[src/rtl/pwm_duty_ctrl_pkg.sv]
// Shared types, constants and level arithmetic for the PWM duty controller.
// Package pwm_pkg: LEVEL_MAX / STEPS / LEVEL_W, level_t and the saturating
// level update used by the button logic.
package pwm_pkg;

  localparam int unsigned LEVEL_W   = 4;
  localparam int unsigned LEVEL_MAX = 10;
  localparam int unsigned STEPS     = 10;

  typedef logic [LEVEL_W-1:0] level_t;

  // Saturating 0..LEVEL_MAX update; simultaneous up and down cancel out.
  function automatic level_t next_level(level_t lvl, logic up, logic dn);
    level_t nxt;
    nxt = lvl;
    if (up && !dn && (lvl < level_t'(LEVEL_MAX))) begin
      nxt = lvl + level_t'(1);
    end else if (dn && !up && (lvl != level_t'(0))) begin
      nxt = lvl - level_t'(1);
    end
    return nxt;
  endfunction

endpackage

[src/rtl/pwm_duty_ctrl_if.sv]
// Button / PWM / display bundle of the PWM duty controller.
//   btn_up, btn_dn      : raw asynchronous active-high buttons
//   PWM_OUT             : registered PWM waveform
//   digit0..digit2      : duty level code 0..10, identical on all three
// master = stimulus/button side, slave = controller side.
interface pwm_duty_ctrl_if;
  import pwm_pkg::*;

  logic   btn_up;
  logic   btn_dn;
  logic   PWM_OUT;
  level_t digit0;
  level_t digit1;
  level_t digit2;

  modport master (
    output btn_up,
    output btn_dn,
    input  PWM_OUT,
    input  digit0,
    input  digit1,
    input  digit2
  );

  modport slave (
    input  btn_up,
    input  btn_dn,
    output PWM_OUT,
    output digit0,
    output digit1,
    output digit2
  );

endinterface

[src/rtl/pwm_duty_ctrl_debounce.sv]
// btn_debounce: level filter for an already synchronized button.
// Only built when PWM_DUTY_DEBOUNCE_EN is defined.
// Ports:
//   clk, rst : clock, asynchronous active-high reset
//   din      : synchronized button level
//   dout     : filtered level, follows din after DEB_CYCLES equal samples
`ifdef PWM_DUTY_DEBOUNCE_EN
module btn_debounce #(
  parameter int unsigned DEB_CYCLES = 8
) (
  input  logic clk,
  input  logic rst,
  input  logic din,
  output logic dout
);

  localparam int unsigned CNT_W = $clog2(DEB_CYCLES + 1);

  logic [CNT_W-1:0] cnt;

  // Count consecutive samples that disagree with the accepted level; any
  // agreeing sample restarts the run.
  always_ff @(posedge clk or posedge rst) begin
    if (rst) begin
      cnt  <= '0;
      dout <= 1'b0;
    end else if (din == dout) begin
      cnt <= '0;
    end else if (cnt == CNT_W'(DEB_CYCLES - 1)) begin
      cnt  <= '0;
      dout <= din;
    end else begin
      cnt <= cnt + CNT_W'(1);
    end
  end

endmodule
`endif

[src/rtl/pwm_duty_ctrl.sv]
// pwm_duty_ctrl: two-button duty selector (0..10 = 0..100 %) driving a
// 10-step PWM and a 3-digit level display.
// Ports:
//   clk  : single clock, rising edge
//   rst  : asynchronous active-high reset
//   bus  : pwm_duty_ctrl_if.slave (btn_up, btn_dn, PWM_OUT, digit0..2)
// Parameters: CLK_DIV clk cycles per PWM step, DEB_CYCLES debounce length.
// Optional: PWM_DUTY_DEBOUNCE_EN inserts btn_debounce after each synchronizer.
module pwm_duty_ctrl
  import pwm_pkg::*;
#(
  parameter int unsigned CLK_DIV    = 4,
  parameter int unsigned DEB_CYCLES = 8
) (
  input logic            clk,
  input logic            rst,
  pwm_duty_ctrl_if.slave bus
);

  localparam int unsigned PRESC_W = (CLK_DIV > 1) ? $clog2(CLK_DIV) : 1;

  if ((CLK_DIV < 1) || (DEB_CYCLES < 1)) begin : g_param_chk
    $error("pwm_duty_ctrl: CLK_DIV and DEB_CYCLES must be >= 1");
  end

  logic [1:0]         up_sync;
  logic [1:0]         dn_sync;
  logic               up_cond;
  logic               dn_cond;
  logic               up_q;
  logic               dn_q;
  logic               up_ev_c;
  logic               dn_ev_c;
  level_t             lvl;
  level_t             act;
  level_t             step;
  logic [PRESC_W-1:0] presc;
  logic               tick_c;
  logic               wrap_c;
  logic               pwm;

  // Two-flop synchronizers for the asynchronous buttons.
  always_ff @(posedge clk or posedge rst) begin
    if (rst) begin
      up_sync <= '0;
      dn_sync <= '0;
    end else begin
      up_sync <= {up_sync[0], bus.btn_up};
      dn_sync <= {dn_sync[0], bus.btn_dn};
    end
  end

`ifdef PWM_DUTY_DEBOUNCE_EN
  btn_debounce #(.DEB_CYCLES(DEB_CYCLES)) u_deb_up (
    .clk  (clk),
    .rst  (rst),
    .din  (up_sync[1]),
    .dout (up_cond)
  );

  btn_debounce #(.DEB_CYCLES(DEB_CYCLES)) u_deb_dn (
    .clk  (clk),
    .rst  (rst),
    .din  (dn_sync[1]),
    .dout (dn_cond)
  );
`else
  assign up_cond = up_sync[1];
  assign dn_cond = dn_sync[1];
`endif

  // Rising-edge detect: one event per press regardless of hold time.
  always_ff @(posedge clk or posedge rst) begin
    if (rst) begin
      up_q <= 1'b0;
      dn_q <= 1'b0;
    end else begin
      up_q <= up_cond;
      dn_q <= dn_cond;
    end
  end

  always_comb begin
    up_ev_c = up_cond & ~up_q;
    dn_ev_c = dn_cond & ~dn_q;
  end

  // Requested level; also drives the display directly.
  always_ff @(posedge clk or posedge rst) begin
    if (rst) begin
      lvl <= '0;
    end else if (up_ev_c || dn_ev_c) begin
      lvl <= next_level(lvl, up_ev_c, dn_ev_c);
    end
  end

  // Prescaler: one tick every CLK_DIV cycles.
  always_comb begin
    tick_c = (presc == PRESC_W'(CLK_DIV - 1));
    wrap_c = tick_c && (step == level_t'(STEPS - 1));
  end

  always_ff @(posedge clk or posedge rst) begin
    if (rst) begin
      presc <= '0;
    end else if (tick_c) begin
      presc <= '0;
    end else begin
      presc <= presc + PRESC_W'(1);
    end
  end

  // Step counter 0..STEPS-1; act only reloads at the period boundary so a
  // mid-period level change never distorts the running period.
  always_ff @(posedge clk or posedge rst) begin
    if (rst) begin
      step <= '0;
      act  <= '0;
    end else if (wrap_c) begin
      step <= '0;
      act  <= lvl;
    end else if (tick_c) begin
      step <= step + level_t'(1);
    end
  end

  always_ff @(posedge clk or posedge rst) begin
    if (rst) begin
      pwm <= 1'b0;
    end else begin
      pwm <= (step < act);
    end
  end

  assign bus.PWM_OUT = pwm;
  assign bus.digit0  = lvl;
  assign bus.digit1  = lvl;
  assign bus.digit2  = lvl;

endmodule

[src/flat_wrapper.sv]
// flat-port wrapper written by rule: the top's interface ports become plain ports
module pwm_duty_ctrl_flat import pwm_pkg::*;
#(
  parameter int unsigned CLK_DIV    = 4,
  parameter int unsigned DEB_CYCLES = 8
)
  (clk, rst, bus_btn_up, bus_btn_dn, bus_PWM_OUT, bus_digit0, bus_digit1, bus_digit2);
  pwm_duty_ctrl_if bus_i ();
  input logic clk;
  input logic rst;
  input wire logic [$bits(bus_i.btn_up)-1:0] bus_btn_up;
  input wire logic [$bits(bus_i.btn_dn)-1:0] bus_btn_dn;
  output wire logic [$bits(bus_i.PWM_OUT)-1:0] bus_PWM_OUT;
  output wire logic [$bits(bus_i.digit0)-1:0] bus_digit0;
  output wire logic [$bits(bus_i.digit1)-1:0] bus_digit1;
  output wire logic [$bits(bus_i.digit2)-1:0] bus_digit2;
  assign bus_i.btn_up = bus_btn_up;
  assign bus_i.btn_dn = bus_btn_dn;
  assign bus_PWM_OUT = bus_i.PWM_OUT;
  assign bus_digit0 = bus_i.digit0;
  assign bus_digit1 = bus_i.digit1;
  assign bus_digit2 = bus_i.digit2;
  pwm_duty_ctrl #(.CLK_DIV(CLK_DIV), .DEB_CYCLES(DEB_CYCLES)) u_core (.clk(clk), .rst(rst), .bus(bus_i));
endmodule
[config.mk]
export PLATFORM = asap7
export DESIGN_NAME = pwm_duty_ctrl_flat
export DESIGN_NICKNAME = d
export VERILOG_FILES = /design/src/rtl/pwm_duty_ctrl_pkg.sv /design/src/rtl/pwm_duty_ctrl_if.sv /design/src/rtl/pwm_duty_ctrl_debounce.sv /design/src/rtl/pwm_duty_ctrl.sv /design/src/flat_wrapper.sv
export SDC_FILE = /design/constraint.sdc
export NUM_CORES = 1
export LEC_CHECK = 0
export BUFFER_PORTS_ARGS = -buffer_cell BUFx3_ASAP7_75t_R
export CORE_MARGIN = 1.2
export CORE_UTILIZATION = 45
export CORNER = BC
export DETAILED_ROUTE_END_ITERATION = 12
export PLACE_DENSITY_LB_ADDON = 0.25
export SLEW_MARGIN = 20
export SYNTH_ARGS = -nofsm -noshare
export SYNTH_HDL_FRONTEND = slang
export SYNTH_SLANG_ARGS = --single-unit
[constraint.sdc]
# times in ps, capacitances in fF
create_clock -name clk -period 380 [get_ports clk]
set_clock_uncertainty 15 [all_clocks]
set_input_delay 57 -clock clk [delete_from_list [all_inputs] [get_ports clk]]
set_output_delay 57 -clock clk [all_outputs]
set_load 2 [all_outputs]
[asap7_excerpts/config.mk]
# Some lines of asap7/config.mk
# A value set with ?= is a default, which the design's own settings replace.
export DONT_USE_CELLS          = *x1p*_ASAP7* *xp*_ASAP7*
export DONT_USE_CELLS          += SDF* ICG*
export IO_PLACER_H             ?= M4
export IO_PLACER_V             ?= M5
export PLACE_DENSITY ?= 0.60
export MIN_ROUTING_LAYER       ?= M2
export MIN_CLK_ROUTING_LAYER   ?= M4
export MAX_ROUTING_LAYER       ?= M7
[asap7_excerpts/tech.lef]
# Some lines of asap7/lef/asap7_tech_1x_201209.lef
LAYER M2
  TYPE ROUTING ;
  DIRECTION HORIZONTAL ;
  WIDTH 0.018 ;
  PITCH 0.045 0.036 ;
END M2
LAYER M3
  TYPE ROUTING ;
  DIRECTION VERTICAL ;
  PITCH 0.036 ;
  WIDTH 0.018 ;
END M3
LAYER M4
  TYPE ROUTING ;
  DIRECTION HORIZONTAL ;
  PITCH 0.048 ;
  WIDTH 0.024 ;
END M4
LAYER M5
  TYPE ROUTING ;
  DIRECTION VERTICAL ;
  PITCH 0.048 ;
  WIDTH 0.024 ;
END M5
LAYER M6
  TYPE ROUTING ;
  DIRECTION HORIZONTAL ;
  PITCH 0.064 ;
  WIDTH 0.032 ;
END M6
LAYER M7
  TYPE ROUTING ;
  DIRECTION VERTICAL ;
  PITCH 0.064 ;
  WIDTH 0.032 ;
  TYPE ROUTING ;
  DIRECTION VERTICAL ;
END M7
# Some lines of asap7/lef/asap7sc7p5t_28_R_1x_220121a.lef
SITE asap7sc7p5t
  CLASS CORE ;
  SIZE 0.054 BY 0.270 ;
END asap7sc7p5t
[asap7_excerpts/setRC.tcl]
# Some lines of asap7/setRC.tcl
# Resistance in kohm and capacitance in fF, per um of wire. Final timing uses extracted values instead.
set_layer_rc -layer M2 -resistance 4.62311E-02 -capacitance 1.84542E-01
set_layer_rc -layer M3 -resistance 3.63251E-02 -capacitance 1.53955E-01
set_layer_rc -layer M4 -resistance 2.03083E-02 -capacitance 1.89434E-01
set_layer_rc -layer M5 -resistance 1.93005E-02 -capacitance 1.71593E-01
set_layer_rc -layer M6 -resistance 1.18619E-02 -capacitance 1.76146E-01
set_layer_rc -layer M7 -resistance 1.25311E-02 -capacitance 1.47030E-01
set_wire_rc -signal -resistance 3.23151E-02 -capacitance 1.73323E-01
set_wire_rc -clock -resistance 5.13971E-02 -capacitance 1.44549E-01
[asap7_excerpts/cells.lib]
/* Parts of the Liberty data used for synthesis and timing (excerpt, values as in the source).
   Cells: for some kinds of gate, the type with the most instances after synthesis (run 1). Some
   cells of the worst setup path after layout (run 1) are included. Delay tables are given for some
   arcs of that path, cut to the rows and columns near its slews and loads. Where several tables fit
   an arc's edges, the slowest sets its delay; tables that set no delay on this path are left out.
   The other tables are samples, cut to their first index points. All files have the units and
   conditions of the first. Everything else is left out. */
/* asap7/lib/NLDM/asap7sc7p5t_INVBUF_RVT_FF_nldm_220122.lib.gz */
library (asap7sc7p5t_INVBUF_RVT_FF_nldm_211120) {
  delay_model : table_lookup;
  capacitive_load_unit (1,ff);
  leakage_power_unit : "1pW";
  time_unit : "1ps";
  voltage_unit : "1V";
  nom_temperature : 0;
  nom_voltage : 0.77;
  operating_conditions (PVT_0P77V_0C) {
    process : 1;
    temperature : 0;
    voltage : 0.77;
  }
  lu_table_template (delay_template_7x7_x1) {
    variable_1 : input_net_transition;
    variable_2 : total_output_net_capacitance;
  }
  cell (INVx1_ASAP7_75t_R) {
    area : 0.04374;
    leakage_power () {
      value : 32.6162;
    }
    pin (Y) {
      direction : output;
      function : "!A";
      timing () {
        related_pin : "A";
        timing_sense : negative_unate;
        timing_type : combinational;
        cell_fall (delay_template_7x7_x1) {
          index_1 ("40, 80");
          index_2 ("1.44, 2.88, 5.76");
          values ( \
            "13.0167, 18.6943, 27.2499", \
            "16.525, 24.021, 35.6269" \
          );
        }
      }
    }
    pin (A) {
      direction : input;
      capacitance : 0.683716;
      rise_capacitance : 0.683678;
      fall_capacitance : 0.683716;
    }
  }
}
/* asap7/lib/NLDM/asap7sc7p5t_SIMPLE_RVT_FF_nldm_211120.lib.gz */
library (asap7sc7p5t_SIMPLE_RVT_FF_nldm_250407) {
  lu_table_template (delay_template_7x7) {
    variable_1 : input_net_transition;
    variable_2 : total_output_net_capacitance;
  }
  cell (AND5x1_ASAP7_75t_R) {
    area : 0.11664;
    pin (Y) {
      direction : output;
      function : "(A * B * C * D * E)";
      timing () {
        related_pin : "D";
        timing_sense : positive_unate;
        timing_type : combinational;
        cell_rise (delay_template_7x7) {
          index_1 ("5, 10");
          index_2 ("5.76, 11.52");
          values ( \
            "42.9185, 58.836", \
            "43.6827, 59.6158" \
          );
        }
      }
    }
    pin (A) {
      direction : input;
      capacitance : 0.565781;
      rise_capacitance : 0.563914;
      fall_capacitance : 0.565781;
    }
    pin (B) {
      direction : input;
      capacitance : 0.521039;
      rise_capacitance : 0.521039;
      fall_capacitance : 0.510908;
    }
    pin (C) {
      direction : input;
      capacitance : 0.519626;
      rise_capacitance : 0.519626;
      fall_capacitance : 0.508592;
    }
    pin (D) {
      direction : input;
      capacitance : 0.519304;
      rise_capacitance : 0.519304;
      fall_capacitance : 0.507665;
    }
    pin (E) {
      direction : input;
      capacitance : 0.560405;
      rise_capacitance : 0.560405;
      fall_capacitance : 0.547897;
    }
  }
  cell (FAx1_ASAP7_75t_R) {
    area : 0.20412;
    pin (CON) {
      direction : output;
      function : "(!A * !B) + (!A * !CI) + (!B * !CI)";
      timing () {
        related_pin : "CI";
        timing_sense : negative_unate;
        timing_type : combinational;
        when : "(!A * B)";
        cell_rise (delay_template_7x7) {
          index_1 ("5, 10");
          index_2 ("0.72, 1.44, 2.88");
          values ( \
            "13.4748, 17.357, 24.9282", \
            "14.9002, 18.8075, 26.4331" \
          );
        }
      }
    }
    pin (SN) {
      direction : output;
      function : "(A * B * !CI) + (A * !B * CI) + (!A * B * CI) + (!A * !B * !CI)";
    }
    pin (A) {
      direction : input;
      capacitance : 2.04328;
      rise_capacitance : 2.04328;
      fall_capacitance : 2.0414;
    }
    pin (B) {
      direction : input;
      capacitance : 2.24198;
      rise_capacitance : 2.23871;
      fall_capacitance : 2.24198;
    }
    pin (CI) {
      direction : input;
      capacitance : 1.65129;
      rise_capacitance : 1.64904;
      fall_capacitance : 1.65129;
    }
  }
  cell (NAND2x1_ASAP7_75t_R) {
    area : 0.08748;
    cell_leakage_power : 73.0228;
    leakage_power () {
      value : 73.0228;
    }
    pin (Y) {
      direction : output;
      function : "(!A) + (!B)";
    }
    pin (A) {
      direction : input;
      capacitance : 1.07898;
      rise_capacitance : 1.07898;
      fall_capacitance : 1.04531;
    }
    pin (B) {
      direction : input;
      capacitance : 1.08055;
      rise_capacitance : 1.07894;
      fall_capacitance : 1.08055;
    }
  }
  cell (OR2x2_ASAP7_75t_R) {
    area : 0.08748;
    pin (Y) {
      direction : output;
      function : "(A) + (B)";
      timing () {
        related_pin : "B";
        timing_sense : positive_unate;
        timing_type : combinational;
        cell_rise (delay_template_7x7) {
          index_1 ("10, 20, 40");
          index_2 ("1.44, 2.88");
          values ( \
            "15.043, 17.3886", \
            "17.8193, 20.1622", \
            "21.6832, 24.0893" \
          );
        }
      }
    }
    pin (A) {
      direction : input;
      capacitance : 0.574119;
      rise_capacitance : 0.561511;
      fall_capacitance : 0.574119;
    }
    pin (B) {
      direction : input;
      capacitance : 0.572042;
      rise_capacitance : 0.572042;
      fall_capacitance : 0.571471;
    }
  }
}
/* asap7/lib/NLDM/asap7sc7p5t_SEQ_RVT_FF_nldm_220123.lib */
library (asap7sc7p5t_SEQ_RVT_FF_nldm_220123) {
  power_lut_template (passive_power_template_7x1) {
    variable_1 : input_transition_time;
  }
  cell (DFFASRHQNx1_ASAP7_75t_R) {
    area : 0.37908;
    leakage_power () {
      value : 190.671;
    }
    pin (QN) {
      direction : output;
      function : "IQN";
    }
    pin (CLK) {
      direction : input;
      capacitance : 0.503152;
      rise_capacitance : 0.503152;
      fall_capacitance : 0.502958;
      internal_power () {
        when : "(!D * !RESETN * !SETN * !QN)";
        rise_power (passive_power_template_7x1) {
          index_1 ("5, 10, 20");
          values ( \
            "0.3345, 0.32966, 0.324972" \
          );
        }
      }
    }
    pin (D) {
      direction : input;
      capacitance : 0.623429;
      rise_capacitance : 0.623429;
      fall_capacitance : 0.620511;
    }
    pin (RESETN) {
      direction : input;
      capacitance : 0.802909;
      rise_capacitance : 0.802909;
      fall_capacitance : 0.800303;
    }
    pin (SETN) {
      direction : input;
      capacitance : 1.16446;
      rise_capacitance : 1.16211;
      fall_capacitance : 1.16446;
    }
    ff (IQN,IQNN) {
      clear : "!SETN";
      clocked_on : "CLK";
      next_state : "!D";
      preset : "!RESETN";
    }
  }
}
Word level (Yosys, flattened, before mapping)
Cells that the tools add are included.
Storage, ports and cells
  bits in registers: 21
  bits in latches: 0
  RAM bits: 0
  memory bits (read-only): 0
  input bits: 4
  output and inout port bits: 13
  logic and storage cells: 38
  memories kept: 0
Operators by class
  add/sub/neg operators: 4
  multiply operators: 0
  divide/modulo/power cells: 0
  $lt $le $gt $ge: 2
  eq/ne operators: 2
  shifts and indexed selects: 0
  muxes and demuxes: 5
  bitwise logic cells: 4
  reduce and logical (&&, ||, !) cells: 12
Operators with widths (number)
  $mux 4: 4
  $add 4x1->4 const B: 2
  $logic_and 1x1->1: 5
  $eq 4x4->1 const B: 1
  $lt 4x4->1: 1
  $lt 4x4->1 const B: 1
  $reduce_bool 2->1: 2
  $reduce_bool 4->1: 1
  $sub 4x1->4 const B: 1
  $add 2x1->2 const B: 1
  $and 1x1->1: 2
  $eq 2x2->1 const B: 1
  $logic_not 1->1: 2
  $mux 2: 1
  $not 1->1: 2
  $reduce_and 2->1: 1
  $logic_or 1x1->1: 1

Depth between registers and ports, before layout
Gate-level depths: netlist (run 1).
  word-level depth: 7
  mapped depth: 8
  gate-level depth less buffers: 8

Worst setup path after synthesis (run 1)
Ideal clock, no wire load.
  kind: reg2reg
  start: register u_core.lvl[1] (netlist: u_core.bus.digit0[1])
  end: register u_core.lvl[2] (netlist: u_core.bus.digit0[2])
  library setup time: 15.1 ps
  data arrival time: 194.7 ps
  data required time: 349.9 ps
  slack: 155.2 ps
  cell stages (with the launch flop): 8
  buffers on the path: 0
  clock period less this slack: 224.8 ps
  path through: DFFASRHQNx1 > AO21x1 > AND2x2 > FAx1 > INVx1 > NAND2x1 > OR2x2 > AND5x1
On the way
  longest elaborated chain between the ends: 4
  elaborated cells between the ends (all ways): 10
  those cells by class: 2 x add/sub; 1 x order compare; 2 x mux; 5 x reduce/logical
Ends and longest elaborated chain
  start, declared: RTL line pwm_duty_ctrl.sv:34  | level_t lvl;
  start signal, assigned: RTL line pwm_duty_ctrl.sv:93  | lvl <= next_level(lvl, up_ev_c, dn_ev_c);
  $lt 4x4->1 or $reduce_bool 4->1 (tied branches): RTL line pwm_duty_ctrl_pkg.sv:16, pwm_duty_ctrl_pkg.sv:18
  $logic_and 1x1->1, on equally long branches: RTL line pwm_duty_ctrl_pkg.sv:16, pwm_duty_ctrl_pkg.sv:18
  $reduce_bool 2->1 (no line)
  $reduce_and 2->1 (no line)
Several ways; a longest one is shown, not always the timed one. The select of a mux whose other input is x is not followed.
A chain may end at the register's enable or synchronous reset.

Worst setup path in the final report (run 1)
Same ends and word-level chain as after synthesis.

Cells and area after synthesis (run 1), for the excerpt's cell types
Instances and area
  DFFASRHQNx1: number 21, total area 7.961 um^2
  INVx1: number 18, total area 0.787 um^2
  NAND2x1: number 11, total area 0.962 um^2
  FAx1: number 1, total area 0.204 um^2
  AND5x1: number 1, total area 0.117 um^2
  OR2x2: number 1, total area 0.087 um^2
  other types (26): number 51, total area 5.365 um^2
  total: number 104, total area 15.484 um^2

Slew, load and delay along the final worst setup path (run 1)
With extracted wires. A load is pins plus wire; the timer also models wire resistance, so a delay can differ from the table's value at that load.
Launch
  kind: reg2reg
  launch clock arrival: 35.6 ps
Arcs
  DFFASRHQNx1: arc CLK->QN, transitions rise->fall, wire delay to the input 0.0 ps, input slew 27.8 ps, output load 6.14 fF, cell delay 63.2 ps, arrival at the output 98.9 ps
  AO21x1: arc A1->Y, transitions fall->fall, wire delay to the input 0.2 ps, input slew 43.5 ps, output load 3.23 fF, cell delay 30.2 ps, arrival at the output 129.3 ps
  AND2x2: arc B->Y, transitions fall->fall, wire delay to the input 0.3 ps, input slew 20.4 ps, output load 1.72 fF, cell delay 19.3 ps, arrival at the output 148.9 ps
  FAx1: arc CI->CON, transitions fall->rise, wire delay to the input 0.1 ps, input slew 8.1 ps, output load 2.08 fF, cell delay 21.6 ps, arrival at the output 170.5 ps
  INVx1: arc A->Y, transitions rise->fall, wire delay to the input 0.1 ps, input slew 43.4 ps, output load 2.61 fF, cell delay 17.9 ps, arrival at the output 188.6 ps
  NAND2x1: arc B->Y, transitions fall->rise, wire delay to the input 0.2 ps, input slew 23.1 ps, output load 1.36 fF, cell delay 13.1 ps, arrival at the output 201.9 ps
  OR2x2: arc B->Y, transitions rise->rise, wire delay to the input 0.1 ps, input slew 21.6 ps, output load 0.63 fF, cell delay 16.8 ps, arrival at the output 218.8 ps
  AND5x1: arc D->Y, transitions rise->rise, wire delay to the input 0.0 ps, input slew 5.8 ps, output load 0.73 fF, cell delay 29.1 ps, arrival at the output 248.0 ps
At the end point
  data arrival time: 248.0 ps
  data required time: 389.9 ps
  slack: 141.9 ps

==> impl_metrics.toml, run 1 <==
[clock_network]
path_clk_slew_ps = 28
clock_path_buffers = 2
cts_sinks = 21
post_cts_resized = 0
clk-insertion-delay-late_ps = 36
cts_setup_buffers = 0
root_buffer = "BUFx2"
postCtsHoldBufs = 0
cts_made_buffers = 3
cts-htree-levels = 1
cts_tree = "built"

[worst_setup_path]
r2r-start = "u_core.bus.digit0[1]"
cp_top_family = "simple AND/OR/NAND/NOR gates"
path_max_fanout = 6
required_ps = 390
worst-setup-path-type = "reg -> reg"
cp-end-kind = "flip-flop"
critPathMaxStageDelay_ps = 63
worstPathArrival_ps = 248
r2r-end = "u_core.bus.digit0[2]"
cp_slowest_cell = "DFFASRHQNx1"
reg2regPathDepth = 7
start_kind = "flip-flop"
crit_start = "u_core.bus.digit0[1]"
timing.critical_path.to = "u_core.bus.digit0[2]"
path_depth = 7
crit_chain = "AO21x1 -> AND2x2 -> FAx1 -> INVx1 -> NAND2x1 -> OR2x2 -> AND5x1"
rrSetupSlack_ps = 142
path_buf_inv = 1

[power_and_ir_drop]
finalPower_uw = 295.9
ir_drop_uv = 8151
p_leak_nw = 8.889
p_per_area_nw_per_um2 = 15700

[placement]
gp_congestion = 0.4673
io_buffers = 16
dp_hpwl_um = 185.2

[sta]
hold_violations = 0
drv_slew = 0
worst_slew_pin_slew_ps = 128.7
setup-tns-final_ps = 0
slew_headroom_pct = 59.79
finalSetupViolations = 0
fin_crit_ps = 238.1
fmax_mhz = 4200
rsz0062_at_grt = "no"
finalCritPeriodShare_pct = 62.66
holdWs_ps = 13.32

[finish]
diodes = 0
mostFrequentLayoutCells = "DFFASRHQNx1 (21), TIEHIx1 (21), INVx1 (18)"
drive_above_1_share_pct = 31.39
fillers = 190
layout-area-overhead-vs-synth_pct = 21.75
num-nets-final = 143
multi_input_area_um2 = 5.905
regArea_um2 = 7.961

[floorplanning]
die_y_um = 8.265
core.rowCount = 21
die_width_um = 8.265
die-area_um2 = 68.31
core_area_um2 = 32.76
io_pins = 17
start_util_pct = 47.26

[global_routing]
busiest_layer = "M2"
track_usage_pct = 4.576
use_m2_pct = 9.267
grt_pass1_vias = 885
overflow = 0
grt_pass1_wl_um = 388
grt_use_m3_pct = 9.243
grt_max_degree = 22
grtUsagem4_pct = 2.011

[synthesis]
synthCells = 104
ys_seq_area_share_pct = 51.41
avgSynthCellArea_um2 = 0.1489
yosys_register_bits = 21
ys_warn_count = 1
ys_types = 32
synthesis.area_um2 = 15.48

[routing]
num_vias = 960
drc = 0
wl_um = 243
dr.pass1.iters = 2
drt_iter0_drc = 17
routedWlPerCell_um = 1.358
routed_via_density = 5.363
ant_nets = 0

[outcome]
outcome = "finished, final reports clean"

[worst_hold_path]
min_path_type = "in -> reg"

[run]
maxCapViolCount = 0
## cell usage after synthesis
cell / number / area [um^2]
DFFASRHQNx1: 21 / 7.961
FAx1: 1 / 0.2041
XNOR2x1: 1 / 0.1750
INVx2: 1 / 0.05832
OR4x1: 3 / 0.3062
AND3x1: 1 / 0.08748
AOI21x1: 1 / 0.1166
AO22x2: 1 / 0.1458
AND4x1: 1 / 0.1021
OA211x2: 2 / 0.2333
AO222x2: 1 / 0.1750
AOI221x1: 1 / 0.2041
OR3x2: 1 / 0.1021
NOR3x1: 1 / 0.1604
OAI22x1: 1 / 0.1458
BUFx2: 8 / 0.5832
OA21x2: 5 / 0.5103
BUFx6f: 1 / 0.1458
NAND2x1: 11 / 0.9623
NOR2x1: 1 / 0.08748
AND5x1: 1 / 0.1166
OR2x2: 1 / 0.08748
AO21x1: 8 / 0.6998
AOI22x1: 1 / 0.1458
OR3x4: 1 / 0.1312
INVx1: 18 / 0.7873
OR5x1: 1 / 0.1166
AND2x2: 5 / 0.4374
TIEHIx1: 1 / 0.04374
XOR2x2: 1 / 0.1604
MAJx2: 1 / 0.1312
XNOR2x2: 1 / 0.1604
## through the flow
stage / instance area, um^2 / std cells / worst slack, ps / utilization, %
2_1_floorplan: 16.36 / 124 / 155.2 / -
3_3_place_gp: 18.25 / 173 / 151.0 / 55.72
3_5_place_dp: 18.25 / 173 / 147.0 / 55.72
4_1_cts: 18.71 / 177 / 143.6 / 57.10
5_1_grt: 18.85 / 179 / 136.1 / 57.54
6_report: 18.85 / 179 / 141.9 / 57.54
## how the worst min path moves through the flow
stage                                  from                 to  depth (start not counted)
after floorplan           u_core.dn_sync[0]  u_core.dn_sync[1]                          1
after global placement    u_core.up_sync[0]  u_core.up_sync[1]                          1
after detailed placement  u_core.up_sync[0]  u_core.up_sync[1]                          1
after CTS                        bus_btn_up  u_core.up_sync[0]                          1
after global routing             bus_btn_dn  u_core.dn_sync[0]                          2
final                            bus_btn_up  u_core.up_sync[0]                          2
## state kept, by name, indices dropped and copies added, names as in the netlist
name	count
u_core.act	4
u_core.bus.digit0	4
u_core.step	4
u_core.dn_sync	2
u_core.presc	2
u_core.up_sync	2
u_core.bus.PWM_OUT	1
u_core.dn_q	1
u_core.up_q	1
## cell families (layout without fill, tap and decap cells)
| kind of cell | count (synthesis) | after routing | share of synthesized area [%] |
|---|---|---|---|
| and+or+nand+nor | 28 | 28 | 17.42 |
| AOI/OAI and AO/OA | 21 | 21 | 15.35 |
| buffers and inverters | 28 | 41 | 10.17 |
| xor gates and xnor gates | 3 | 3 | 3.202 |
| adders and majority gates | 2 | 2 | 2.166 |
| other | 1 | 21 | 0.2825 |
| DFF | 21 | 21 | 51.41 |
## power breakdown
| group | switching, mW | total (mW) | internal [mW] |
|---|---|---|---|
| Combinational | 0.0580 | 0.125 | 0.0665 |
| Clock | 0.0266 | 0.0552 | 0.0286 |
| Sequential | 0.0241 | 0.116 | 0.0921 |
## layout make-up
type | count | area share (%)
Multi-Input combinational cell | 54 | 31.32
Inverter | 19 | 4.486
Timing Repair Buffer | 18 | 8.198
Sequential cell | 21 | 42.23
Clock buffer | 4 | 2.398
Tap cell | 42 | 6.497
Tie cell | 21 | 4.872
## per-layer routing
layer	routed length, um	vias to the layer above
M6	0	0
M2	92	544
M3	126	34
M1	-	373
M5	4	0
M7	0	-
M4	19	9
## worst register-to-register path, delay by kind of cell (launching register included)
kind	cells	stage delay (ps)
adder cells (fa/ha/maj)	1	22
AO/OA/AOI/OAI	1	30
flip-flops	1	63
AND/OR/NAND/NOR	4	79
buffers and inverters	1	18
Power figures use the tool's default switching activity.
==> run 2, diff against run 1 <==
clock period = 228 ps   (was 380 ps; I/O delays follow)
==> run 2 against run 1 <==
  * Count of clock-buffer cells in the layout is the same
  * Worst setup slack lost 140 ps
  * Sequential power grew 56%
  * Final cell count grew 4.5%
  * Final area grew 3.0%
  * Global-route usage is essentially flat
  * Total power grew 62%
  * Die area is the same
  * Critical endpoint unchanged
  * Wire length shrank 0.41%
==> impl_metrics.toml, run 2 (same netlist as run 1, synthesis figures left out) <==
[worst_setup_path]
rrSetupSlack_ps = 5
path_buf_inv = 2
path_depth = 8
reg2regPathDepth = 8
worstPathArrival_ps = 232
worst-setup-path-type = "reg -> reg"
cp_common_cell = "INVx1"
cp_top_family = "simple AND/OR/NAND/NOR gates"
required_ps = 237
critPathMaxStageDelay_ps = 45
cp-end-kind = "flip-flop"
cp_slowest_cell = "DFFASRHQNx1"
path_max_fanout = 4
start_kind = "flip-flop"
crit_chain = "INVx1 -> OA211x2 -> AND2x4 -> FAx1 -> INVx1 -> NAND2x1 -> OR2x2 -> AND5x1"

[finish]
mostFrequentLayoutCells = "BUFx3 (22), DFFASRHQNx1 (21), TIEHIx1 (21)"
num-nets-final = 151
drive_above_1_share_pct = 35.17
layout-area-overhead-vs-synth_pct = 25.42
layout_commonest_cell = "BUFx3"
diodes = 0
final_cell_count_no_fill = 187

[sta]
worst_slew_pin_slew_ps = 131.4
drv_slew = 0
slew_headroom_pct = 58.95
finalSetupViolations = 0
fin_crit_ps = 222.7
hold_violations = 0
rsz0062_at_grt = "no"
fmax_mhz = 4491
finalCritPeriodShare_pct = 97.66
setup-tns-final_ps = 0

[global_routing]
track_usage_pct = 4.568
grt_pass1_vias = 944
grt_max_degree = 22
grt_pass1_wl_um = 396
overflow = 0

[routing]
drt_iter0_drc = 15
wl_um = 242
routedWlPerCell_um = 1.294
num_vias = 1011
ant_nets = 0
drc = 0
routed_via_density = 5.406
dr.pass1.iters = 2

[worst_hold_path]
holdPathStages = 3
min_path_type = "in -> reg"

[floorplanning]
die_width_um = 8.265
die_y_um = 8.265
core.rowCount = 21
die-area_um2 = 68.31
start_util_pct = 47.26
io_pins = 17
core_area_um2 = 32.76

[placement]
placedCellCount = 178
dp_hpwl_um = 181.3
io_buffers = 16
gp_congestion = 0.4716

[clock_network]
path_clk_slew_ps = 25
cts-htree-levels = 1
cts_sinks = 21
cts_tree = "built"
clock_path_buffers = 2
cts_made_buffers = 3
root_buffer = "BUFx2"
clk-insertion-delay-late_ps = 35

[power_and_ir_drop]
finalPower_uw = 478.3
p_per_area_nw_per_um2 = 24630
p_leak_nw = 9.361
ir_drop_uv = 13330

[run]
maxCapViolCount = 0

[outcome]
outcome = "finished, final reports clean"
==> run 2: changes by cell type in the layout (fill, tap and decap cells not counted), sizes merged <==
cell and delta:
BUF +8
==> run 2: layer usage <==
metal  vias up  track usage (%)  routed length, um
M4          10            1.950                 20
M1         389                -                  -
M5           0            1.834                  7
M3          42            9.196                119
M2         570            9.410                 94
M7           -                0                  0
M6           0                0                  0
==> run 2: power by group <==
group,internal (mW),switching [mW]
registers,0.153,0.0277
clock network,0.0235,0.0416
logic,0.122,0.110
==> run 2: path summary, 6_finish.rpt <==
check	startpoint	to
hold reg to reg	u_core.dn_sync[0]	u_core.dn_sync[1]
setup reg to reg	u_core.up_sync[1]	u_core.bus.digit0[2]
setup / recovery	u_core.up_sync[1]	u_core.bus.digit0[2]
min in group asynchronous	rst	u_core.presc[0]
hold / removal	bus_btn_dn	u_core.dn_sync[0]
max in group asynchronous	rst	u_core.act[0]
==> run 2: layout make-up <==
cell class / instances / area, um^2
Fill cell: 201 / 13.34
Sequential cell: 21 / 7.961
Multi-Input combinational cell: 54 / 5.963
Timing Repair Buffer: 26 / 2.216
Tap cell: 42 / 1.225
Tie cell: 21 / 0.9185
Inverter: 19 / 0.8456
Clock buffer: 4 / 0.2916
==> run 2: timing repair <==
item                                    CTS  global route
setup buffers                             0             1
hold buffers                              4             0
endpoints found under the setup margin    0             1
resized for setup                         0             1
hold endpoints to repair                  2             0
==> run 2: worst min-delay path, stage by stage <==
cell	delay (ps)
BUFx2	10
BUFx3	11
BUFx2	12
==> run 2: stage by stage <==
step	worst slack (ps)	instance area (um^2)	hold WS, ps	utilization [%]
after global routing	0.3550	19.42	2.579	59.28
after floorplan	3.196	16.36	9.228	-
after CTS	4.648	19.27	2.779	58.83
after detailed placement	6.653	18.69	16.36	57.05
final	5.342	19.42	3.616	59.28
after global placement	9.653	18.69	16.05	57.05
